Note: the PDK is modified. The flow below ran on ASAP7 with modified .lib files, in which the cells' delays, pin capacitances and power were randomly rescaled. The results are therefore not those of the original ASAP7. The other PDK files (.lef, .gds, wire RC) are unchanged.

===== config.mk =====
export PLATFORM = asap7
export DESIGN_NAME = uart_tx_fifo_flat
export DESIGN_NICKNAME = d
export VERILOG_FILES = /design/src/rtl/uart_tx_fifo_if.sv /design/src/rtl/uart_tx_fifo.sv /design/src/flat_wrapper.sv
export SDC_FILE = /design/constraint.sdc
export NUM_CORES = 1
export LEC_CHECK = 0
export ABC_AREA = 1
export ABC_CLOCK_PERIOD_IN_PS = 430
export BC_NLDM_LIB_FILES = /design/modified/asap7sc7p5t_AO_RVT_FF_nldm_211120.lib /design/modified/asap7sc7p5t_INVBUF_RVT_FF_nldm_220122.lib /design/modified/asap7sc7p5t_OA_RVT_FF_nldm_211120.lib /design/modified/asap7sc7p5t_SIMPLE_RVT_FF_nldm_211120.lib /design/modified/asap7sc7p5t_SEQ_RVT_FF_nldm_220123.lib
export BUFFER_PORTS_ARGS = -buffer_cell BUFx2_ASAP7_75t_R
export CAP_MARGIN = 10
export CORE_MARGIN = 1.2
export CORE_UTILIZATION = 35
export CORNER = BC
export DETAILED_ROUTE_END_ITERATION = 12
export PLACE_DENSITY = 0.57
export SLEW_MARGIN = 40
export SYNTH_ARGS = -nofsm -noshare
export SYNTH_HDL_FRONTEND = slang
export SYNTH_SLANG_ARGS = --single-unit

===== constraint.sdc =====
# times in ps, capacitances in fF
create_clock -name clk -period 430 [get_ports clk]
set_clock_uncertainty 5 [all_clocks]
set_input_delay 0 -clock clk [delete_from_list [all_inputs] [get_ports clk]]
set_output_delay 0 -clock clk [all_outputs]
set_load 1 [all_outputs]

===== src/rtl/uart_tx_fifo_if.sv =====
// Bus-side signals of the buffered UART transmitter: the write strobe and byte in,
// and the status bits and serial line out.
interface uart_tx_fifo_if #(
  parameter int DEPTH = 8
);
  logic                     wr_en;
  logic [7:0]               wr_data;
  logic                     full;
  logic [$clog2(DEPTH):0]   count;
  logic                     busy;
  logic                     txd;

  modport master (output wr_en, output wr_data,
                  input full, input count, input busy, input txd);
  modport slave  (input wr_en, input wr_data,
                  output full, output count, output busy, output txd);
endinterface


===== src/rtl/uart_tx_fifo.sv =====
// Buffered 8N1 UART transmitter: a DEPTH-entry byte FIFO feeding a start/data/stop
// serialiser, LSB first.
module uart_tx_fifo #(
  parameter int CLKS_PER_BIT = 868,
  parameter int DEPTH        = 8
) (
  input  logic          clk,
  input  logic          reset,
  uart_tx_fifo_if.slave bus
);
  localparam int AW = $clog2(DEPTH);
  localparam int CW = AW + 1;
  localparam int BW = $clog2(CLKS_PER_BIT);
  localparam logic [BW-1:0] BAUD_LAST = BW'(CLKS_PER_BIT - 1);

  typedef enum logic [1:0] {S_IDLE, S_START, S_DATA, S_STOP} state_t;

  state_t         r_state, w_state_nxt;
  logic [7:0]     r_mem [DEPTH];
  logic [AW-1:0]  r_wr_ptr, r_rd_ptr;
  logic [CW-1:0]  r_count;
  logic [7:0]     r_shift;
  logic [BW-1:0]  r_baud, w_baud_nxt;
  logic [2:0]     r_bit_idx, w_bit_idx_nxt;
  logic           r_txd, w_txd_nxt;
  logic           w_push, w_pop, w_bit_end, w_full, w_has_data;

  assign w_full     = (r_count == CW'(DEPTH));
  assign w_has_data = (r_count != '0);
  assign w_push     = bus.wr_en && !w_full;
  assign w_bit_end  = (r_baud == BAUD_LAST);

  assign bus.full  = w_full;
  assign bus.count = r_count;
  assign bus.busy  = (r_state != S_IDLE) || w_has_data;
  assign bus.txd   = r_txd;

  always_ff @(posedge clk or posedge reset) begin
    if (reset) r_state <= S_IDLE;
    else       r_state <= w_state_nxt;
  end

  always_comb begin
    w_state_nxt   = r_state;
    w_pop         = 1'b0;
    w_txd_nxt     = r_txd;
    w_baud_nxt    = r_baud + 1'b1;
    w_bit_idx_nxt = r_bit_idx;
    case (r_state)
      S_IDLE: begin
        w_txd_nxt  = 1'b1;
        w_baud_nxt = '0;
        if (w_has_data) begin
          w_pop       = 1'b1;
          w_state_nxt = S_START;
          w_txd_nxt   = 1'b0;
        end
      end
      S_START: begin
        w_txd_nxt = 1'b0;
        if (w_bit_end) begin
          w_state_nxt   = S_DATA;
          w_baud_nxt    = '0;
          w_bit_idx_nxt = 3'd0;
          w_txd_nxt     = r_shift[0];
        end
      end
      S_DATA: begin
        w_txd_nxt = r_shift[r_bit_idx];
        if (w_bit_end) begin
          w_baud_nxt = '0;
          if (r_bit_idx == 3'd7) begin
            w_state_nxt = S_STOP;
            w_txd_nxt   = 1'b1;
          end else begin
            w_bit_idx_nxt = r_bit_idx + 3'd1;
            w_txd_nxt     = r_shift[r_bit_idx + 3'd1];
          end
        end
      end
      S_STOP: begin
        w_txd_nxt = 1'b1;
        if (w_bit_end) begin
          w_baud_nxt = '0;
          // Chain straight into the next start bit so queued bytes leave no idle gap
          if (w_has_data) begin
            w_pop       = 1'b1;
            w_state_nxt = S_START;
            w_txd_nxt   = 1'b0;
          end else begin
            w_state_nxt = S_IDLE;
          end
        end
      end
      default: w_state_nxt = S_IDLE;
    endcase
  end

  always_ff @(posedge clk or posedge reset) begin
    if (reset) begin
      r_txd     <= 1'b1;
      r_baud    <= '0;
      r_bit_idx <= '0;
      r_shift   <= '0;
      r_wr_ptr  <= '0;
      r_rd_ptr  <= '0;
      r_count   <= '0;
    end else begin
      r_txd     <= w_txd_nxt;
      r_baud    <= w_baud_nxt;
      r_bit_idx <= w_bit_idx_nxt;
      if (w_push) r_wr_ptr <= r_wr_ptr + 1'b1;
      if (w_pop) begin
        r_rd_ptr <= r_rd_ptr + 1'b1;
        r_shift  <= r_mem[r_rd_ptr];
      end
      if (w_push && !w_pop)      r_count <= r_count + 1'b1;
      else if (w_pop && !w_push) r_count <= r_count - 1'b1;
    end
  end

  always_ff @(posedge clk) begin
    if (w_push) r_mem[r_wr_ptr] <= bus.wr_data;
  end
endmodule


===== src/flat_wrapper.sv =====
// flat-port wrapper written by rule: the top's interface ports become plain ports
module uart_tx_fifo_flat 
#(
  parameter int CLKS_PER_BIT = 868,
  parameter int DEPTH        = 8
)
  (clk, reset, bus_wr_en, bus_wr_data, bus_full, bus_count, bus_busy, bus_txd);
  uart_tx_fifo_if #(.DEPTH(DEPTH)) bus_i ();
  input  logic clk;
  input  logic reset;
  input wire logic [$bits(bus_i.wr_en)-1:0] bus_wr_en;
  input wire logic [$bits(bus_i.wr_data)-1:0] bus_wr_data;
  output wire logic [$bits(bus_i.full)-1:0] bus_full;
  output wire logic [$bits(bus_i.count)-1:0] bus_count;
  output wire logic [$bits(bus_i.busy)-1:0] bus_busy;
  output wire logic [$bits(bus_i.txd)-1:0] bus_txd;
  assign bus_i.wr_en = bus_wr_en;
  assign bus_i.wr_data = bus_wr_data;
  assign bus_full = bus_i.full;
  assign bus_count = bus_i.count;
  assign bus_busy = bus_i.busy;
  assign bus_txd = bus_i.txd;
  uart_tx_fifo #(.CLKS_PER_BIT(CLKS_PER_BIT), .DEPTH(DEPTH)) u_core (.clk(clk), .reset(reset), .bus(bus_i));
endmodule

===== asap7_excerpts/config.mk =====
# Excerpt of asap7/config.mk
# A value set with ?= is a default, which the design's own settings replace.
export DONT_USE_CELLS          = *x1p*_ASAP7* *xp*_ASAP7*
export DONT_USE_CELLS          += SDF* ICG*
export IO_PLACER_H             ?= M4
export IO_PLACER_V             ?= M5
export MIN_ROUTING_LAYER       ?= M2
export MIN_CLK_ROUTING_LAYER   ?= M4
export MAX_ROUTING_LAYER       ?= M7

===== asap7_excerpts/tech.lef =====
# Excerpt of asap7/lef/asap7_tech_1x_201209.lef
LAYER M1
  TYPE ROUTING ;
  DIRECTION VERTICAL ;
  PITCH 0.036 ;
  WIDTH 0.018 ;
END M1
LAYER M2
  TYPE ROUTING ;
  DIRECTION HORIZONTAL ;
  WIDTH 0.018 ;
  PITCH 0.045 0.036 ;
END M2
LAYER M3
  TYPE ROUTING ;
  DIRECTION VERTICAL ;
  PITCH 0.036 ;
  WIDTH 0.018 ;
END M3
LAYER M4
  TYPE ROUTING ;
  DIRECTION HORIZONTAL ;
  PITCH 0.048 ;
  WIDTH 0.024 ;
END M4
LAYER M5
  TYPE ROUTING ;
  DIRECTION VERTICAL ;
  PITCH 0.048 ;
  WIDTH 0.024 ;
END M5
LAYER M6
  TYPE ROUTING ;
  DIRECTION HORIZONTAL ;
  PITCH 0.064 ;
  WIDTH 0.032 ;
END M6
LAYER M7
  TYPE ROUTING ;
  DIRECTION VERTICAL ;
  PITCH 0.064 ;
  WIDTH 0.032 ;
  TYPE ROUTING ;
  DIRECTION VERTICAL ;
END M7
# Excerpt of asap7/lef/asap7sc7p5t_28_R_1x_220121a.lef
SITE asap7sc7p5t
  CLASS CORE ;
  SIZE 0.054 BY 0.270 ;
END asap7sc7p5t

===== asap7_excerpts/setRC.tcl =====
# Excerpt of asap7/setRC.tcl
# Resistance in kohm and capacitance in fF, per um of wire. Final timing uses extracted values instead.
set_layer_rc -layer M2 -resistance 4.62311E-02 -capacitance 1.84542E-01
set_layer_rc -layer M3 -resistance 3.63251E-02 -capacitance 1.53955E-01
set_layer_rc -layer M4 -resistance 2.03083E-02 -capacitance 1.89434E-01
set_layer_rc -layer M5 -resistance 1.93005E-02 -capacitance 1.71593E-01
set_layer_rc -layer M6 -resistance 1.18619E-02 -capacitance 1.76146E-01
set_layer_rc -layer M7 -resistance 1.25311E-02 -capacitance 1.47030E-01
set_wire_rc -signal -resistance 3.23151E-02 -capacitance 1.73323E-01
set_wire_rc -clock -resistance 5.13971E-02 -capacitance 1.44549E-01

===== asap7_excerpts/modified/cells.lib =====
/* modified .lib (not the original values) */
/* Excerpt of the modified library that the flow read. It holds, for a selection of cell families,
   the type with the most total area after synthesis (run 1). Some cells of the worst setup path
   after synthesis (run 1) are included. Delay tables are given for some arcs of that path, cut to
   the rows and columns near its slews and loads. Where several tables fit an arc's edges, the
   slowest sets its delay; tables that set no delay on this path are left out. The other tables are
   samples, cut to their first index points. All files have the units and conditions of the first.
   Everything else is left out. */
/* /design/modified/asap7sc7p5t_AO_RVT_FF_nldm_211120.lib (modified) */
library (asap7sc7p5t_AO_RVT_FF_nldm_211120) {
  delay_model : table_lookup;
  capacitive_load_unit (1,ff);
  leakage_power_unit : "1pW";
  time_unit : "1ps";
  voltage_unit : "1V";
  input_threshold_pct_fall : 50;
  input_threshold_pct_rise : 50;
  nom_voltage : 0.77;
  output_threshold_pct_fall : 50;
  output_threshold_pct_rise : 50;
  slew_lower_threshold_pct_fall : 10;
  slew_lower_threshold_pct_rise : 10;
  slew_upper_threshold_pct_fall : 90;
  slew_upper_threshold_pct_rise : 90;
  lu_table_template (delay_template_7x7_x1) {
    variable_1 : input_net_transition;
    variable_2 : total_output_net_capacitance;
  }
  cell (AO21x1_ASAP7_75t_R) {
    area : 0.08748;
    leakage_power () {
      value : 65.6121;
    }
    pin (Y) {
      direction : output;
      function : "(A1 * A2) + (B)";
      timing () {
        related_pin : "A1";
        timing_sense : positive_unate;
        timing_type : combinational;
        cell_rise (delay_template_7x7_x1) {
          index_1 ("5, 10");
          index_2 ("0.72, 1.44");
          values ( \
            "12.5516, 14.8671", \
            "13.4453, 15.7646" \
          );
        }
      }
    }
    pin (A1) {
      direction : input;
      capacitance : 0.719209;
    }
    pin (A2) {
      direction : input;
      capacitance : 0.735641;
    }
    pin (B) {
      direction : input;
      capacitance : 0.735977;
    }
  }
}
/* /design/modified/asap7sc7p5t_INVBUF_RVT_FF_nldm_220122.lib (modified) */
library (asap7sc7p5t_INVBUF_RVT_FF_nldm_211120) {
  lu_table_template (delay_template_7x7_x1) {
    variable_1 : input_net_transition;
    variable_2 : total_output_net_capacitance;
  }
  cell (BUFx2_ASAP7_75t_R) {
    area : 0.0729;
    leakage_power () {
      value : 98.2858;
    }
    pin (Y) {
      direction : output;
      function : "A";
    }
    pin (A) {
      direction : input;
      capacitance : 0.507797;
    }
  }
  cell (BUFx6f_ASAP7_75t_R) {
    area : 0.1458;
    pin (Y) {
      direction : output;
      function : "A";
      timing () {
        related_pin : "A";
        timing_sense : positive_unate;
        timing_type : combinational;
        cell_fall (delay_template_7x7_x1) {
          index_1 ("5, 10, 20, 40");
          index_2 ("11.52, 23.04");
          values ( \
            "12.827, 16.7165", \
            "14.196, 18.0777", \
            "16.636, 20.5155", \
            "20.3408, 24.304" \
          );
        }
      }
    }
    pin (A) {
      direction : input;
      capacitance : 1.17318;
    }
  }
  cell (INVx1_ASAP7_75t_R) {
    area : 0.04374;
    leakage_power () {
      value : 45.9888;
    }
    pin (Y) {
      direction : output;
      function : "!A";
      timing () {
        related_pin : "A";
        timing_sense : negative_unate;
        timing_type : combinational;
        cell_fall (delay_template_7x7_x1) {
          index_1 ("10, 20, 40, 80");
          index_2 ("0.72, 1.44, 2.88");
          values ( \
            "5.73312, 7.69861, 11.0286", \
            "7.21816, 9.85539, 13.9281", \
            "9.07049, 12.6262, 18.1335", \
            "11.2579, 16.0292, 23.3004" \
          );
        }
      }
    }
    pin (A) {
      direction : input;
      capacitance : 0.64953;
    }
  }
}
/* /design/modified/asap7sc7p5t_OA_RVT_FF_nldm_211120.lib (modified) */
library (asap7sc7p5t_OA_RVT_FF_nldm_211120) {
  lu_table_template (delay_template_7x7_x1) {
    variable_1 : input_net_transition;
    variable_2 : total_output_net_capacitance;
  }
  power_lut_template (power_template_7x7_x1) {
    variable_1 : input_transition_time;
    variable_2 : total_output_net_capacitance;
  }
  cell (OA21x2_ASAP7_75t_R) {
    area : 0.10206;
    leakage_power () {
      value : 134.968;
    }
    pin (Y) {
      direction : output;
      function : "(A1 * B) + (A2 * B)";
      internal_power () {
        related_pin : "B";
        when : "(!A1 * A2)";
        rise_power (power_template_7x7_x1) {
          index_1 ("5, 10, 20");
          index_2 ("1.44, 2.88");
          values ( \
            "0.371448, 0.388638", \
            "0.361355, 0.377404", \
            "0.353218, 0.364703" \
          );
        }
      }
    }
    pin (A1) {
      direction : input;
      capacitance : 0.69256;
    }
    pin (A2) {
      direction : input;
      capacitance : 0.726309;
    }
    pin (B) {
      direction : input;
      capacitance : 0.71268;
    }
  }
  cell (OAI21x1_ASAP7_75t_R) {
    area : 0.11664;
    pin (Y) {
      direction : output;
      function : "(!A1 * !A2) + (!B)";
      timing () {
        related_pin : "A2";
        timing_sense : negative_unate;
        timing_type : combinational;
        cell_fall (delay_template_7x7_x1) {
          index_1 ("10, 20, 40");
          index_2 ("1.44, 2.88, 5.76, 11.52");
          values ( \
            "5.94979, 7.9686, 11.9571, 19.8686", \
            "7.0064, 9.22261, 13.3578, 21.2741", \
            "8.54075, 11.1633, 15.7506, 24.1181" \
          );
        }
      }
    }
    pin (A1) {
      direction : input;
      capacitance : 1.38792;
    }
    pin (A2) {
      direction : input;
      capacitance : 1.20839;
    }
    pin (B) {
      direction : input;
      capacitance : 1.54436;
    }
  }
}
/* /design/modified/asap7sc7p5t_SIMPLE_RVT_FF_nldm_211120.lib (modified) */
library (asap7sc7p5t_SIMPLE_RVT_FF_nldm_250407) {
  lu_table_template (delay_template_7x7) {
    variable_1 : input_net_transition;
    variable_2 : total_output_net_capacitance;
  }
  power_lut_template (power_template_7x7) {
    variable_1 : input_transition_time;
    variable_2 : total_output_net_capacitance;
  }
  cell (AND3x1_ASAP7_75t_R) {
    area : 0.08748;
    cell_leakage_power : 59.3237;
    leakage_power () {
      value : 59.3237;
    }
    pin (Y) {
      direction : output;
      function : "(A * B * C)";
      timing () {
        related_pin : "A";
        timing_sense : positive_unate;
        timing_type : combinational;
        cell_rise (delay_template_7x7) {
          index_1 ("5, 10, 20");
          index_2 ("0.72, 1.44, 2.88");
          values ( \
            "19.2413, 22.3685, 27.7084", \
            "20.7752, 23.885, 29.2166", \
            "23.8159, 26.942, 32.2904" \
          );
        }
      }
    }
    pin (A) {
      direction : input;
      capacitance : 0.542257;
    }
    pin (B) {
      direction : input;
      capacitance : 0.508331;
    }
    pin (C) {
      direction : input;
      capacitance : 0.535696;
    }
  }
  cell (FAx1_ASAP7_75t_R) {
    area : 0.20412;
    cell_leakage_power : 143.976;
    leakage_power () {
      value : 143.976;
    }
    pin (CON) {
      direction : output;
      function : "(!A * !B) + (!A * !CI) + (!B * !CI)";
      timing () {
        related_pin : "CI";
        timing_sense : negative_unate;
        timing_type : combinational;
        when : "(!A * B)";
        cell_rise (delay_template_7x7) {
          index_1 ("5, 10, 20");
          index_2 ("0.72, 1.44, 2.88");
          values ( \
            "12.9358, 16.6627, 23.9311", \
            "14.3042, 18.0552, 25.3758", \
            "17.2626, 20.9968, 28.325" \
          );
        }
      }
    }
    pin (SN) {
      direction : output;
      function : "(A * B * !CI) + (A * !B * CI) + (!A * B * CI) + (!A * !B * !CI)";
    }
    pin (A) {
      direction : input;
      capacitance : 2.32934;
    }
    pin (B) {
      direction : input;
      capacitance : 2.55586;
    }
    pin (CI) {
      direction : input;
      capacitance : 1.88247;
    }
  }
  cell (NAND2x1_ASAP7_75t_R) {
    area : 0.08748;
    cell_leakage_power : 109.534;
    leakage_power () {
      value : 109.534;
    }
    pin (Y) {
      direction : output;
      function : "(!A) + (!B)";
      internal_power () {
        related_pin : "B";
        rise_power (power_template_7x7) {
          index_1 ("5, 10");
          index_2 ("0.72, 1.44");
          values ( \
            "0.33151, 0.362447", \
            "0.302356, 0.329198" \
          );
        }
      }
    }
    pin (A) {
      direction : input;
      capacitance : 1.03582;
    }
    pin (B) {
      direction : input;
      capacitance : 1.03733;
    }
  }
  cell (NAND3x2_ASAP7_75t_R) {
    area : 0.2916;
    pin (Y) {
      direction : output;
      function : "(!A) + (!B) + (!C)";
      timing () {
        related_pin : "C";
        timing_sense : negative_unate;
        timing_type : combinational;
        cell_rise (delay_template_7x7) {
          index_1 ("20, 40");
          index_2 ("5.76, 11.52, 23.04");
          values ( \
            "20.0458, 27.1816, 41.1957", \
            "26.0989, 33.4943, 47.5328" \
          );
        }
      }
    }
    pin (A) {
      direction : input;
      capacitance : 2.77546;
    }
    pin (B) {
      direction : input;
      capacitance : 2.7081;
    }
    pin (C) {
      direction : input;
      capacitance : 2.51261;
    }
  }
  cell (NOR2x1_ASAP7_75t_R) {
    area : 0.08748;
    cell_leakage_power : 54.13;
    leakage_power () {
      value : 54.13;
    }
    pin (Y) {
      direction : output;
      function : "(!A * !B)";
      timing () {
        related_pin : "B";
        timing_sense : negative_unate;
        timing_type : combinational;
        cell_fall (delay_template_7x7) {
          index_1 ("10, 20, 40");
          index_2 ("1.44, 2.88, 5.76");
          values ( \
            "9.16304, 12.705, 19.5737", \
            "11.5408, 15.7664, 22.7364", \
            "14.6621, 20.2075, 28.8396" \
          );
        }
      }
    }
    pin (A) {
      direction : input;
      capacitance : 1.10033;
    }
    pin (B) {
      direction : input;
      capacitance : 1.11523;
    }
  }
  cell (OR2x2_ASAP7_75t_R) {
    area : 0.08748;
    cell_leakage_power : 150.587;
    leakage_power () {
      value : 150.587;
    }
    pin (Y) {
      direction : output;
      function : "(A) + (B)";
      timing () {
        related_pin : "A";
        timing_sense : positive_unate;
        timing_type : combinational;
        cell_rise (delay_template_7x7) {
          index_1 ("5, 10");
          index_2 ("1.44, 2.88, 5.76");
          values ( \
            "12.1411, 14.1431, 17.6724", \
            "13.4677, 15.4646, 19.0004" \
          );
        }
      }
    }
    pin (A) {
      direction : input;
      capacitance : 0.660237;
    }
    pin (B) {
      direction : input;
      capacitance : 0.657848;
    }
  }
  cell (TIEHIx1_ASAP7_75t_R) {
    area : 0.04374;
    cell_leakage_power : 0.78701;
    leakage_power () {
      value : 0.78701;
    }
    pin (H) {
      direction : output;
      function : "1";
    }
  }
  cell (XOR2x2_ASAP7_75t_R) {
    area : 0.16038;
    cell_leakage_power : 212.922;
    leakage_power () {
      value : 212.922;
    }
    pin (Y) {
      direction : output;
      function : "(A * !B) + (!A * B)";
      timing () {
        related_pin : "A";
        timing_sense : non_unate;
        timing_type : combinational;
        cell_rise (delay_template_7x7) {
          index_1 ("5, 10");
          index_2 ("1.44, 2.88, 5.76");
          values ( \
            "16.4296, 18.2684, 21.3985", \
            "17.4733, 19.315, 22.4444" \
          );
        }
      }
    }
    pin (A) {
      direction : input;
      capacitance : 0.816577;
    }
    pin (B) {
      direction : input;
      capacitance : 0.887027;
    }
  }
}
/* /design/modified/asap7sc7p5t_SEQ_RVT_FF_nldm_220123.lib (modified) */
library (asap7sc7p5t_SEQ_RVT_FF_nldm_220123) {
  lu_table_template (delay_template_7x7) {
    variable_1 : input_net_transition;
    variable_2 : total_output_net_capacitance;
  }
  power_lut_template (passive_power_template_7x1) {
    variable_1 : input_transition_time;
  }
  cell (DFFASRHQNx1_ASAP7_75t_R) {
    area : 0.37908;
    pin (QN) {
      direction : output;
      function : "IQN";
      timing () {
        related_pin : "CLK";
        timing_sense : non_unate;
        timing_type : rising_edge;
        cell_fall (delay_template_7x7) {
          index_1 ("5, 10");
          index_2 ("2.88, 5.76");
          values ( \
            "47.6917, 57.5177", \
            "49.2604, 59.0834" \
          );
        }
      }
    }
    pin (CLK) {
      direction : input;
      capacitance : 0.392459;
    }
    pin (D) {
      direction : input;
      capacitance : 0.486275;
    }
    pin (RESETN) {
      direction : input;
      capacitance : 0.626269;
    }
    pin (SETN) {
      direction : input;
      capacitance : 0.908279;
    }
    ff (IQN,IQNN) {
      clear : "!SETN";
      clocked_on : "CLK";
      next_state : "!D";
      preset : "!RESETN";
    }
  }
  cell (DFFHQNx1_ASAP7_75t_R) {
    area : 0.2916;
    leakage_power () {
      value : 206.456;
    }
    pin (QN) {
      direction : output;
      function : "IQN";
    }
    pin (CLK) {
      direction : input;
      capacitance : 0.407168;
      internal_power () {
        when : "(!D * !QN)";
        fall_power (passive_power_template_7x1) {
          index_1 ("5, 10");
          values ( \
            "1.11681, 1.10779" \
          );
        }
      }
    }
    pin (D) {
      direction : input;
      capacitance : 0.484653;
    }
    ff (IQN,IQNN) {
      clocked_on : "CLK";
      next_state : "!D";
    }
  }
}

The following results are with the modified .lib, not the original.
### Word level (Yosys, flattened, before mapping)

Memory sizes are Yosys's and may differ from the RTL's. A register that Yosys moved wholly into a read port is not among the register bits.
Cells that the tools add are included.

| word-level totals | value |
|---|---|
| bits in writable memories | 64 |
| output and inout port bits | 7 |
| latch bits | 0 |
| logic and storage cells | 73 |
| memories | 1 |
| bits of input ports | 11 |
| register bits | 26 |
| memory bits (read-only) | 0 |

Memory list:

| memory | words | width | read ports | clocked after memory_dff | wr ports | RTL line | source |
|---|---|---|---|---|---|---|---|
| u_core.r_mem | 8 | 8 | 1 | 1 | 1 | uart_tx_fifo.sv:19 | `logic [7:0] r_mem [DEPTH];` |

| cells by class | value |
|---|---|
| equality and inequality tests | 12 |
| shift operators | 0 |
| order comparisons | 2 |
| bitwise logic cells | 0 |
| divide/modulo/power cells | 0 |
| multiplexer cells | 30 |
| add/subtract/negate cells | 6 |
| reduce and logical (&&, ||, !) cells | 15 |
| multipliers | 0 |

Operators by type and width:

| operator | count |
|---|---|
| case mux 10 bit (2 select lines) | 1 |
| 2-to-1 mux 1 bit | 12 |
| adder 10 x 1 -> 10 bit, second input constant | 1 |
| == test 10 bit, second input constant | 1 |
| 2-to-1 mux 10 bit | 1 |
| 2-to-1 mux 2 bit | 5 |
| inequality test 2 x 1 -> 1 bit, second input constant | 5 |
| adder 3 x 1 -> 3 bit, second input constant | 3 |
| 2-to-1 mux 3 bit | 3 |
| less-than comparator 3 x 4 -> 1 bit, second input constant | 2 |
| 2-to-1 mux 4 bit | 2 |
| case mux 2 bit (4 select lines) | 1 |
| binary-select mux 1 bit (select 3 bit) | 2 |
| case mux 3 bit (2 select lines) | 1 |
| nonzero test 2 bit | 3 |
| AND reduction 5 bit | 1 |
| adder 4 x 1 -> 4 bit, second input constant | 1 |
| == test 2 bit, second input constant | 2 |
| == test 4 bit, second input constant | 1 |
| case mux 1 bit (4 select lines) | 1 |
| AND reduction 4 bit | 1 |
| nonzero test 4 bit | 1 |
| subtractor 4 x 1 -> 4 bit, second input constant | 1 |
| == test 3 bit, second input constant | 1 |
| other kinds (8) | 12 |

### Logic depth before layout (Yosys ltp)

Gate-level depths: netlist (run 1).

| depth | value |
|---|---|
| word-level depth | 7 |
| depth in mapped cells | 13 |
| depth with buffers taken out | 12 |

### Worst setup path before layout (run 1)

No wires, ideal clock.

| path | value |
|---|---|
| kind | reg2reg |
| start point | register u_core.r_baud[4] |
| end point | register u_core.r_count[2], in the netlist u_core.bus.count[2] |
| cell stages (with the launch flop) | 13 |
| library setup time | 14.8 ps |
| data required time | 410.2 ps |
| buffers on the path | 1 |
| period minus slack after synthesis | 244.6 ps |
| data arrival time | 224.9 ps |
| path slack | 185.4 ps |
| path through | DFFASRHQNx1 NAND2x1 NOR2x1 NAND3x2 OAI21x1 BUFx6f NOR2x1 INVx1 FAx1 INVx1 NAND3x1 NAND2x1 XOR2x2 |

| on the way | value |
|---|---|
| cells in the longest elaborated chain, start to end | 6 |
| elaborated cells on any way between the ends | 8 |
| classes of those cells | eq/ne (1); mux (3); reduce/logical (4) |

RTL lines:

| what | RTL line | source |
|---|---|---|
| start, declared | uart_tx_fifo.sv:23 | `logic [BW-1:0] r_baud, w_baud_nxt;` |
| start signal, assigned | uart_tx_fifo.sv:110 | `r_baud <= w_baud_nxt;` |
| == test 10 bit * | uart_tx_fifo.sv:31 | `assign w_bit_end = (r_baud == BAUD_LAST);` |
| 2-to-1 mux 1 bit * | uart_tx_fifo.sv:83 | `if (w_bit_end) begin` |
| case mux 1 bit (2 select lines) * | uart_tx_fifo.sv:49 | `case (r_state)` |
| logical NOT 1 bit | uart_tx_fifo.sv:117 | `if (w_push && !w_pop) r_count <= r_count + 1'b1;` |
| logical AND 1 bit | uart_tx_fifo.sv:117 |  |
| 2-to-1 mux 4 bit or nonzero test 2 bit (tied branches) | -- |  |
| end signal, assigned | uart_tx_fifo.sv:117 |  |
| end signal, assigned | uart_tx_fifo.sv:118 | `else if (w_pop && !w_push) r_count <= r_count - 1'b1;` |
| end, declared | uart_tx_fifo.sv:21 | `logic [CW-1:0] r_count;` |

Every way passes the cells marked *; elsewhere a longest branch is shown, timed or not.
A chain may end at the register's enable or synchronous reset.

### Worst setup path in the final report (run 1)

Ends and elaborated chain as after synthesis.

### Cells and area after synthesis (run 1), for the excerpt's cell types

Instances and area:

| cell type | count | area (µm²) |
|---|---|---|
| DFFHQNx1 | 64 | 18.662 |
| DFFASRHQNx1 | 34 | 12.889 |
| NAND2x1 | 126 | 11.022 |
| OA21x2 | 71 | 7.246 |
| OAI21x1 | 44 | 5.132 |
| INVx1 | 93 | 4.068 |
| XOR2x2 | 11 | 1.764 |
| AO21x1 | 20 | 1.750 |
| NOR2x1 | 20 | 1.750 |
| BUFx2 | 23 | 1.677 |
| OR2x2 | 16 | 1.400 |
| AND3x1 | 8 | 0.700 |
| NAND3x2 | 1 | 0.292 |
| FAx1 | 1 | 0.204 |
| BUFx6f | 1 | 0.146 |
| TIEHIx1 | 1 | 0.044 |
| types not in the excerpt (19) | 71 | 8.894 |
| all cells | 605 | 77.638 |

### Slew, load and delay along the worst setup path after synthesis (run 1)

No wires, ideal clock.

| launch | value |
|---|---|
| kind | reg2reg |
| launch clock arrival | 0.0 ps |

Arcs:

| cell type | timing arc | edges | slew at the input (ps) | fanout | load capacitance (fF) | cell delay (ps) |
|---|---|---|---|---|---|---|
| DFFASRHQNx1 | CLK -> QN | rise -> fall | 0.0 | 4 | 4.52 | 51.7 |
| NAND2x1 | A -> Y | fall -> rise | 35.3 | 1 | 1.12 | 15.4 |
| NOR2x1 | B -> Y | rise -> fall | 16.5 | 2 | 3.46 | 16.1 |
| NAND3x2 | C -> Y | fall -> rise | 22.7 | 9 | 9.86 | 26.0 |
| OAI21x1 | A2 -> Y | rise -> fall | 37.5 | 3 | 3.02 | 11.1 |
| BUFx6f | A -> Y | fall -> fall | 15.2 | 10 | 13.52 | 16.1 |
| NOR2x1 | B -> Y | fall -> rise | 12.0 | 2 | 1.86 | 11.2 |
| INVx1 | A -> Y | rise -> fall | 15.5 | 1 | 1.88 | 10.0 |
| FAx1 | CI -> CON | fall -> rise | 12.5 | 2 | 1.98 | 21.5 |
| INVx1 | A -> Y | rise -> fall | 36.7 | 1 | 1.28 | 11.4 |
| NAND3x1 | B -> Y | fall -> rise | 14.1 | 1 | 1.04 | 11.7 |
| NAND2x1 | B -> Y | rise -> fall | 16.3 | 1 | 0.82 | 6.6 |
| XOR2x2 | A -> Y | fall -> rise | 8.3 | 1 | 0.49 | 15.9 |

| end of the path | value |
|---|---|
| data arrival time | 224.9 ps |
| data required time | 410.2 ps |
| path slack | 185.4 ps |

The following results are with the modified .lib, not the original.
==> results.sh, run 1 <==
export IMPL_grt_max_degree=35
export IMPL_yosys_cell_types_count=35
export IMPL_layout_core_utilization=0.391
export IMPL_postRouteAntennaNets=0
export IMPL_wl_per_cell_um=1.59
export IMPL_io_buffers=17
export IMPL_critical_path_top_delay_family="simple AND/OR/NAND/NOR gates"
export IMPL_drc_errors=0
export IMPL_p_int_mw=1.34
export IMPL_die_h_um=17.3
export IMPL_rsz0062_at_grt="false"
export IMPL_grt_pass1_wl_um=2110
export IMPL_hold_viol=0
export IMPL_crit_type="reg2reg"
export IMPL_crit_path_max_incr_delay_ps=58
export IMPL_initial_core_util=0.359
export IMPL_slew_headroom=0.481
export IMPL_path_clk_slew_ps=18
export IMPL_fin_nets=686
export IMPL_hold_buffers=44
export IMPL_tns_ps=0
export IMPL_max_freq_mhz=3410
export IMPL_wl_m4_um=59
export IMPL_syn2layout_area_growth_pct=9.09
export IMPL_dr_wl_m3_um=616
export IMPL_synth_seq_cells=98
export IMPL_die_w_um=17.3
export IMPL_core_um2=217
export IMPL_antenna_cells=0
export IMPL_die_area_um2=299
export IMPL_rr_startpoint="u_core.r_baud[4]$_DFF_PP0_"
export IMPL_insertion_delay_ps=39
export IMPL_slew_violations=0
export IMPL_p_sw_frac=0.236
export IMPL_yosys_warnings=1
export IMPL_crit_buf_inv=2
export IMPL_yosysSeqAreaShare=0.406
export IMPL_cts_max_level=3
export IMPL_synth_area_um2=77.6
export IMPL_post_drt_via_cell_ratio=6.04
export IMPL_ios=18
export IMPL_slowest_stage="DFFASRHQNx1"
export IMPL_r2r_cells=11
export IMPL_hold_class="in2async"
export IMPL_cts_resized=0
export IMPL_crit_chain="NAND2x1, NOR2x1, NAND3x2, OAI21x1, NOR2x1, INVx1, FAx1, INVx1, NAND3x1, NAND2x1, XOR2x2"
export IMPL_drt_first_pass_iters=4
export IMPL_p_sw_uw=416
export IMPL_dp_hpwl_um=899
export IMPL_grt_usage=0.0534
export IMPL_rr_endpoint="u_core.bus.count[2]$_DFFE_PP0P_"
export IMPL_tightestPinTransition_ps=166
export IMPL_cts_buffers=9
export IMPL_netlist_instances=605
export IMPL_cp_arrival_ps=316
export IMPL_start_kind="flop"
export IMPL_pwr_share_comb=0.373
export IMPL_endpoint="u_core.bus.count[2]$_DFFE_PP0P_"
export IMPL_drive_gt1_frac=0.322
export IMPL_leakage_nw=65.1
export IMPL_hold_ws_ps=3.40
export IMPL_startpoint="u_core.r_baud[4]$_DFF_PP0_"
export IMPL_routed_via_count=4745
export IMPL_clkPwrFrac=0.121
export IMPL_m2_length_um=554
export IMPL_required_ps=453
export IMPL_max_cap_violations=0
export IMPL_routed_wirelength_um=1250
export IMPL_cts_root_buf="BUFx4"
export IMPL_cp_max_fo=21
export IMPL_crit_cells=11
export IMPL_finalCriticalPeriod_ps=294
export IMPL_grt_overflow=0
export IMPL_cts_tree="built"
export IMPL_drtIter0Drc=94
export IMPL_cts_max_path_buffers=2
export IMPL_run_status="complete, no violations"
export IMPL_ir_worst_vdd_mv=3.55
export IMPL_gp_congestion=0.523
export IMPL_cts_setup_buffers=0
export IMPL_endpoint_kind="flop"
export IMPL_synth_avg_cell_area_um2=0.128
export IMPL_rows=54
export IMPL_cts_sinks=98
export IMPL_grt_pass1_vias=4562
export IMPL_r2r_slack_ps=136
export IMPL_period_share=0.683
export IMPL_setup_violations=0
export IMPL_seq_power_share=0.507
export IMPL_power_density_nw_per_um2=20800
metal layers:
metal / vias to the layer above / GRT usage / share of wire
M4: 25 / 0.0130 / 0.047
M2: 2593 / 0.128 / 0.44
M7: - / 0 / 0
M6: 0 / 0 / 0
M1: 1999 / - / -
M3: 128 / 0.106 / 0.49
M5: 0 / 0.0132 / 0.017
registers in the layout, summed over array words and instances, names as in the netlist:
| register | flops |
|---|---|
| u_core.r_mem | 64 |
| u_core.r_baud | 10 |
| u_core.r_shift | 8 |
| u_core.bus.count | 4 |
| u_core.r_bit_idx | 3 |
| u_core.r_rd_ptr | 3 |
| u_core.r_wr_ptr | 3 |
| u_core.r_state | 2 |
| u_core.bus.txd | 1 |
placed cells by master, fill, tap and decap left out:
master and count:
NAND2x1 126, INVx1 93, OA21x2 71, DFFHQNx1 64, BUFx2 62, OAI21x1 44, DFFASRHQNx1 34, TIEHIx1 34
NOR2x1 20, AO21x1 20, OA211x2 19, OR2x2 16, XOR2x2 11, BUFx4 9, AND3x1 8, NAND2x2 7
OR4x1 7, INVx3 5, NOR2x2 3, NAND3x1 3, OA22x2 3, AO22x1 2, INVx4 2, OA31x2 2
INVx2 2, BUFx6f 2, BUFx3 2, NAND3x2 1, OR3x2 1, OR3x1 1, NOR3x1 1, AOI21x1 1
OAI22x1 1, FAx1 1
tightest hold or removal path: cells and delay by family:
kind | cells | cell delay [ps]
buf+inv | 3 | 80
metrics by stage:
stage                     cells  total power, mW  cell area (um^2)  worst slack (ps)
after floorplan             638             1.51              79.1               185
after global placement      725             1.52              79.8               140
after global routing        786             1.81              84.7               123
final                       786             1.76              84.7               136
after CTS                   784             1.77              84.4               134
after detailed placement    725             1.53              79.8               135
worst min-delay path by stage:
stage | end | slack (ps) | startpoint | depth (start not counted)
final | u_core.r_baud[2]$_DFF_PP0_ | 3 | reset | 3
after CTS | u_core.r_wr_ptr[1]$_DFFE_PP0P_ | 2 | bus_wr_en | 6
after global placement | u_core.r_mem[5][0]$_DFFE_PP_ | 11 | bus_wr_data[0] | 2
after detailed placement | u_core.r_mem[5][0]$_DFFE_PP_ | 11 | bus_wr_data[0] | 2
after global routing | u_core.r_mem[4][3]$_DFFE_PP_ | 4 | bus_wr_data[3] | 6
after floorplan | u_core.r_wr_ptr[1]$_DFFE_PP0P_ | 6 | bus_wr_en | 3
synth_stat cells:
| cell type | n | area, um^2 |
|---|---|---|
| AND3x1 | 8 | 0.700 |
| AO21x1 | 20 | 1.75 |
| AO22x1 | 2 | 0.262 |
| AOI21x1 | 1 | 0.117 |
| BUFx12f | 2 | 0.525 |
| BUFx2 | 23 | 1.68 |
| BUFx3 | 6 | 0.525 |
| BUFx4f | 8 | 0.933 |
| BUFx6f | 1 | 0.146 |
| DFFASRHQNx1 | 34 | 12.9 |
| DFFHQNx1 | 64 | 18.7 |
| FAx1 | 1 | 0.204 |
| INVx1 | 93 | 4.07 |
| INVx2 | 1 | 0.0583 |
| INVx3 | 2 | 0.146 |
| INVx4 | 1 | 0.0875 |
| NAND2x1 | 126 | 11.0 |
| NAND2x2 | 7 | 1.02 |
| NAND3x1 | 3 | 0.481 |
| NAND3x2 | 1 | 0.292 |
| NOR2x1 | 20 | 1.75 |
| NOR2x2 | 3 | 0.437 |
| NOR3x1 | 1 | 0.160 |
| OA211x2 | 19 | 2.22 |
| OA21x2 | 71 | 7.25 |
| OA22x2 | 3 | 0.437 |
| OA31x2 | 2 | 0.437 |
| OAI21x1 | 44 | 5.13 |
| OAI22x1 | 1 | 0.146 |
| OR2x2 | 16 | 1.40 |
| OR3x1 | 1 | 0.0875 |
| OR3x2 | 1 | 0.102 |
| OR4x1 | 7 | 0.714 |
| TIEHIx1 | 1 | 0.0437 |
| XOR2x2 | 11 | 1.76 |
layout make-up:
class	count	area (um^2)
sequential	98	31.6
timing repair buffer	65	4.91
clock buffer	10	0.991
tap	108	3.15
fill	1071	132
inverter	97	4.36
tie	34	1.49
multi-input combinational	369	37.9
clock inverter	5	0.365
power groups by stage:
stage               Sequential [mW]  Combinational [mW]  Clock (mW)
floorplan                     0.899               0.614           0
finish                        0.892               0.656       0.213
global placement              0.908               0.610           0
detailed placement            0.910               0.616           0
CTS                           0.893               0.658       0.216
global route                  0.898               0.682       0.227
cells by family after synthesis:
family	Yosys count	synth area share
buffers and inverters	137	0.105
DFF	98	0.406
and+or+nand+nor	194	0.234
other	1	0.000563
adders and majority gates	1	0.00263
xor gates and xnor gates	11	0.0227
AOI/OAI and AO/OA	163	0.229
Power figures use the tool's default switching activity.
==> inputs of run 2 (changes only) <==
Settings changed: ABC_CLOCK_PERIOD_IN_PS 430 to 280.
Clock period 430 ps to 280 ps, I/O delays scaled along.
The following results are with the modified .lib, not the original.
==> run 2 against run 1 <==
  * Worst setup slack got worse by 95 ps
  * Critical path depth is the same
  * Largest cell class unchanged
  * Cell area increased by 0.71%
  * Maximum frequency is 23% higher
  * Worst hold slack got worse by 0.79 ps
  * Sequential share of layout area fell by 0.26 points
  * Wire length grew 2.0%
  * Flip-flop and latch count did not move
  * Combinational power is 54% higher
==> results.sh, run 2 (same netlist as run 1, synthesis figures left out) <==
export IMPL_cts_root_buf="BUFx4"
export IMPL_final_common_cell="NAND2x1"
export IMPL_wl_per_cell_um=1.61
export IMPL_hold_viol=0
export IMPL_cts_sinks=98
export IMPL_required_ps=302
export IMPL_slew_violations=0
export IMPL_hold_class="in2reg"
export IMPL_drc_errors=0
export IMPL_hold_ws_ps=2.61
export IMPL_cts_max_level=3
export IMPL_die_w_um=17.3
export IMPL_gp_congestion=0.518
export IMPL_fin_nets=689
export IMPL_slew_headroom=0.478
export IMPL_core_um2=217
export IMPL_routed_via_count=4810
export IMPL_leakage_nw=65.9
export IMPL_grt_overflow=0
export IMPL_drtIter0Drc=53
export IMPL_max_cap_violations=0
export IMPL_pre_cts_ws_ps=42.5
export IMPL_start_kind="flop"
export IMPL_antenna_cells=0
export IMPL_grt_usage=0.0537
export IMPL_io_buffers=17
export IMPL_insertion_delay_ps=39
export IMPL_cp_max_fo=9
export IMPL_ios=18
export IMPL_grt_pass1_vias=4549
export IMPL_ir_worst_vdd_mv=5.60
export IMPL_run_status="complete, no violations"
export IMPL_path_clk_slew_ps=17
export IMPL_largest_reg_flops=64
export IMPL_regMostFlops="u_core.r_mem"
export IMPL_post_drt_via_cell_ratio=6.09
export IMPL_grt_use_m4=0.0136
export IMPL_layout_common_cells="NAND2x1 (126), INVx1 (93), OA21x2 (71)"
export IMPL_endpoint_kind="flop"
export IMPL_power_density_nw_per_um2=32600
export IMPL_use_m2=0.127
export IMPL_worst_slack_ps=41.1
export IMPL_period_share=0.853
export IMPL_rsz0062_at_grt="false"
export IMPL_cp_arrival_ps=261
export IMPL_die_area_um2=299
export IMPL_drt_first_pass_iters=4
export IMPL_setup_violations=0
export IMPL_dp_hpwl_um=892
export IMPL_syn2layout_area_growth_pct=9.86
export IMPL_tightestPinTransition_ps=167
export IMPL_crit_type="reg2reg"
export IMPL_grt_busiest_layer="M2"
export IMPL_grt_max_degree=35
export IMPL_drive_gt1_frac=0.326
export IMPL_m3_usage=0.109
export IMPL_grt_pass1_wl_um=2110
export IMPL_rows=54
export IMPL_p_total_mw=2.78
export IMPL_routed_wirelength_um=1280
export IMPL_die_h_um=17.3
export IMPL_cts_buffers=9
export IMPL_finalCriticalPeriod_ps=239
export IMPL_layout_core_utilization=0.394
export IMPL_cts_tree="built"
export IMPL_initial_core_util=0.359
export IMPL_cts_max_path_buffers=2
export IMPL_reg_largest_list="u_core.r_mem: 64 flops, u_core.r_baud: 10 flops, u_core.r_shift: 8 flops"
export IMPL_postRouteAntennaNets=0
export IMPL_max_freq_mhz=4190
export IMPL_tns_ps=0
[run 2: cell count changes in the layout (fill, tap and decap cells not counted), sizes merged]
| cell | previous run | this run |
|---|---|---|
| INV | 102 | 103 |
| BUF | 75 | 78 |
[run 2: final timing paths]
kind	slack, ps	cells after the start	to	from
setup / recovery	41	11	u_core.bus.count[2]$_DFFE_PP0P_	u_core.r_baud[4]$_DFF_PP0_
hold / removal	3	6	u_core.r_wr_ptr[1]$_DFFE_PP0P_	bus_wr_en
setup reg to reg	41	11	u_core.bus.count[2]$_DFFE_PP0P_	u_core.r_baud[4]$_DFF_PP0_
hold reg to reg	36	1	u_core.r_shift[6]$_DFFE_PP0P_	u_core.r_shift[6]$_DFFE_PP0P_
max in group asynchronous	209	3	u_core.bus.txd$_DFF_PP1_	reset
min in group asynchronous	4	3	u_core.r_baud[9]$_DFF_PP0_	reset
[run 2: repair_timing]
item | 4_1_cts | 5_1_grt
hold buffers | 44 | 0
setup buffers | 0 | 0
endpoints found under the hold margin | 85 | 0
resized for setup | 0 | 0
[run 2: final cells by class]
class / instances / area, um^2
fillers: 1049 / 131
multi-input cells: 369 / 37.9
flip-flops and latches: 98 / 31.6
repair buffers: 68 / 5.12
inverters: 97 / 4.36
well taps: 108 / 3.15
tie cells: 34 / 1.49
clock buffers: 10 / 1.24
clock inverters: 6 / 0.510
[run 2: power by group]
group	switching (mW)	total [mW]	internal [mW]	leakage (nW)
Sequential	0.129	1.37	1.24	18.1
Combinational	0.351	1.01	0.660	46.1
Clock	0.168	0.404	0.235	1.67
Total	0.648	2.78	2.13	65.9
[run 2: metal layers]
metal	routed length, um	share of wire	vias to the layer above
M1	-	-	2006
M2	563	0.44	2655
M3	635	0.50	128
M4	58	0.045	21
M5	18	0.014	0
M6	0	0	0
M7	0	0	-
[run 2: stage by stage]
stage                     area [um^2]  instances
after floorplan                  79.1        638
after global placement           80.3        730
after detailed placement         80.3        730
after CTS                        85.3        790
after global routing             85.3        790
final                            85.3        790
[run 2: worst max-delay path: stages, from the launching register on]
cell and delay [ps]:
DFFASRHQNx1 58, NAND2x1 17, NOR2x1 17, NAND3x2 27, OAI21x1 9, NOR2x1 12
INVx1 11, FAx1 22, INVx1 12, NAND3x1 12, NAND2x1 7, XOR2x2 16
==> inputs of run 3 (changes only) <==
Settings changed: ABC_CLOCK_PERIOD_IN_PS 280 to 264.
Clock period 280 ps to 264 ps, I/O delays scaled along.
The following results are with the modified .lib, not the original.
==> run 3 against run 2 <==
  * Global-route usage is 0.22 points higher
  * Worst setup slack lost 15 ps
  * Clock power rose by 30%
  * Cell area increased by 1.8%
  * Power up 10%
  * Non-clock buffer count increased by 12
  * Maximum frequency is 0.44% higher
  * Flip-flop and latch count stayed put
  * Largest power group unchanged
  * Via count rose by 1.7%
  * Worst hold slack better by 0.42 ps
==> results.sh, run 3 (same netlist as run 1, synthesis figures left out) <==
export IMPL_run_status="complete, no violations"
export IMPL_cts_tree="built"
export IMPL_ir_worst_vdd_mv=7.03
export IMPL_setup_violations=0
export IMPL_cts_root_buf="BUFx4"
export IMPL_insertion_delay_ps=39
export IMPL_power_density_nw_per_um2=35300
export IMPL_tightestPinTransition_ps=75.7
export IMPL_antenna_cells=0
export IMPL_die_h_um=17.3
export IMPL_cp_arrival_ps=258
export IMPL_largest_reg_flops=64
export IMPL_dp_hpwl_um=911
export IMPL_cts_resized=0
export IMPL_drive_gt1_frac=0.337
export IMPL_routed_wirelength_um=1320
export IMPL_crit_chain="INVx3, OR3x2, OAI21x1, NOR2x1, INVx1, FAx1, INVx1, NAND3x1, NAND2x1, XOR2x2"
export IMPL_endpoint_kind="flop"
export IMPL_grt_overflow=0
export IMPL_final_common_cell="NAND2x1"
export IMPL_gp_congestion=0.514
export IMPL_period_share=0.901
export IMPL_grt_usage=0.0559
export IMPL_slowest_stage="DFFASRHQNx1"
export IMPL_io_buffers=17
export IMPL_p_total_mw=3.06
export IMPL_rr_endpoint="u_core.bus.count[2]$_DFFE_PP0P_"
export IMPL_cts_sinks=98
export IMPL_required_ps=284
export IMPL_r2r_slack_ps=26
export IMPL_rr_startpoint="u_core.bus.count[1]$_DFFE_PP0P_"
export IMPL_grt_pass1_vias=4586
export IMPL_numPlacedInstances=737
export IMPL_start_kind="flop"
export IMPL_drt_first_pass_iters=3
export IMPL_nFillCells=1083
export IMPL_fin_nets=701
export IMPL_cts_setup_buffers=0
export IMPL_slew_violations=0
export IMPL_routed_via_count=4892
export IMPL_hold_viol=0
export IMPL_startpoint="u_core.bus.count[1]$_DFFE_PP0P_"
export IMPL_worst_path_most_repeated_cell="INVx1"
export IMPL_finalNonFillerCells=802
export IMPL_hold_depth=6
export IMPL_path_clk_slew_ps=16
export IMPL_crit_path_max_incr_delay_ps=54
export IMPL_final_area_um2=86.8
export IMPL_layout_common_cells="NAND2x1 (126), INVx1 (93), OA21x2 (71)"
export IMPL_cts_max_path_buffers=2
export IMPL_drtIter0Drc=37
export IMPL_worst_slack_ps=26.1
export IMPL_grt_max_degree=35
export IMPL_grt_pass1_wl_um=2170
export IMPL_cp_max_fo=11
export IMPL_cts_buffers=9
export IMPL_pre_cts_ws_ps=28.1
export IMPL_tns_ps=0
export IMPL_hold_class="in2reg"
export IMPL_rows=54
export IMPL_die_w_um=17.3
export IMPL_syn2layout_area_growth_pct=11.8
export IMPL_drc_errors=0
export IMPL_cts_max_level=3
export IMPL_die_area_um2=299
export IMPL_slew_headroom=0.763
export IMPL_leakage_nw=67.4
export IMPL_post_drt_via_cell_ratio=6.10
export IMPL_initial_core_util=0.359
export IMPL_reg_largest_list="u_core.r_mem: 64 flops, u_core.r_baud: 10 flops, u_core.r_shift: 8 flops"
export IMPL_max_cap_violations=0
export IMPL_crit_type="reg2reg"
export IMPL_wl_per_cell_um=1.65
export IMPL_endpoint="u_core.bus.count[2]$_DFFE_PP0P_"
export IMPL_postRouteAntennaNets=0
export IMPL_regMostFlops="u_core.r_mem"
export IMPL_r2r_cells=10
export IMPL_ios=18
export IMPL_finalCriticalPeriod_ps=238
export IMPL_rsz0062_at_grt="false"
export IMPL_place_area_um2=80.9
export IMPL_max_freq_mhz=4200
export IMPL_core_um2=217
-- run 3: cell types whose count changed in the layout (fill, tap and decap cells not counted), sizes merged --
cell     delta
INV         -4
CKINVDC     +1
BUF        +15
-- run 3: worst min path at each step --
stage                    from                             end  slack (ps)
2_1_floorplan       bus_wr_en  u_core.r_wr_ptr[1]$_DFFE_PP0P_           6
3_3_place_gp   bus_wr_data[3]    u_core.r_mem[0][3]$_DFFE_PP_          11
3_5_place_dp   bus_wr_data[3]    u_core.r_mem[0][3]$_DFFE_PP_          11
4_1_cts             bus_wr_en  u_core.r_wr_ptr[1]$_DFFE_PP0P_           2
5_1_grt        bus_wr_data[6]    u_core.r_mem[5][6]$_DFFE_PP_           2
6_report            bus_wr_en  u_core.r_wr_ptr[1]$_DFFE_PP0P_           3
-- run 3: what timing repair did --
item,4_1_cts,5_1_grt
endpoints found under the hold margin,103,0
setup endpoints to repair,0,0
hold buffers,49,0
-- run 3: worst max-delay path: cells and delay by family (launching register included) --
family	cells	cell delay, ps
AOI/OAI and AO/OA	1	25
buffers and inverters	3	39
DFF	1	54
adders and majority gates	1	20
xor gates and xnor gates	1	17
and+or+nand+nor	4	63
-- run 3: cell type report --
| type | count | area (um^2) | area share |
|---|---|---|---|
| clock inverters | 3 | 0.525 | 0.00605 |
| well taps | 108 | 3.15 | 0.0363 |
| multi-input cells | 369 | 37.9 | 0.436 |
| clock buffers | 13 | 1.81 | 0.0208 |
| repair buffers | 80 | 6.04 | 0.0695 |
| inverters | 97 | 4.36 | 0.0502 |
| flip-flops and latches | 98 | 31.6 | 0.364 |
| tie cells | 34 | 1.49 | 0.0171 |
-- run 3: stage by stage --
step	utilization	hold slack, ps
2_1_floorplan	-	6.46
3_3_place_gp	0.374	11.1
3_5_place_dp	0.374	11.2
4_1_cts	0.401	1.64
5_1_grt	0.401	2.49
6_report	0.401	3.03
-- run 3: report_power, final --
group	internal [mW]	leakage, nW	total [mW]	switching [mW]
clock network	0.347	2.09	0.524	0.178
logic	0.713	47.2	1.09	0.376
registers	1.31	18.1	1.45	0.138
total	2.37	67.4	3.06	0.691
-- run 3: layer usage --
layer | wire, um | up-vias | GRT usage
M6 | 0 | 0 | 0
M7 | 0 | - | 0
M3 | 665 | 127 | 0.114
M4 | 65 | 18 | 0.0161
M1 | - | 2030 | -
M2 | 567 | 2717 | 0.128
M5 | 24 | 0 | 0.0138
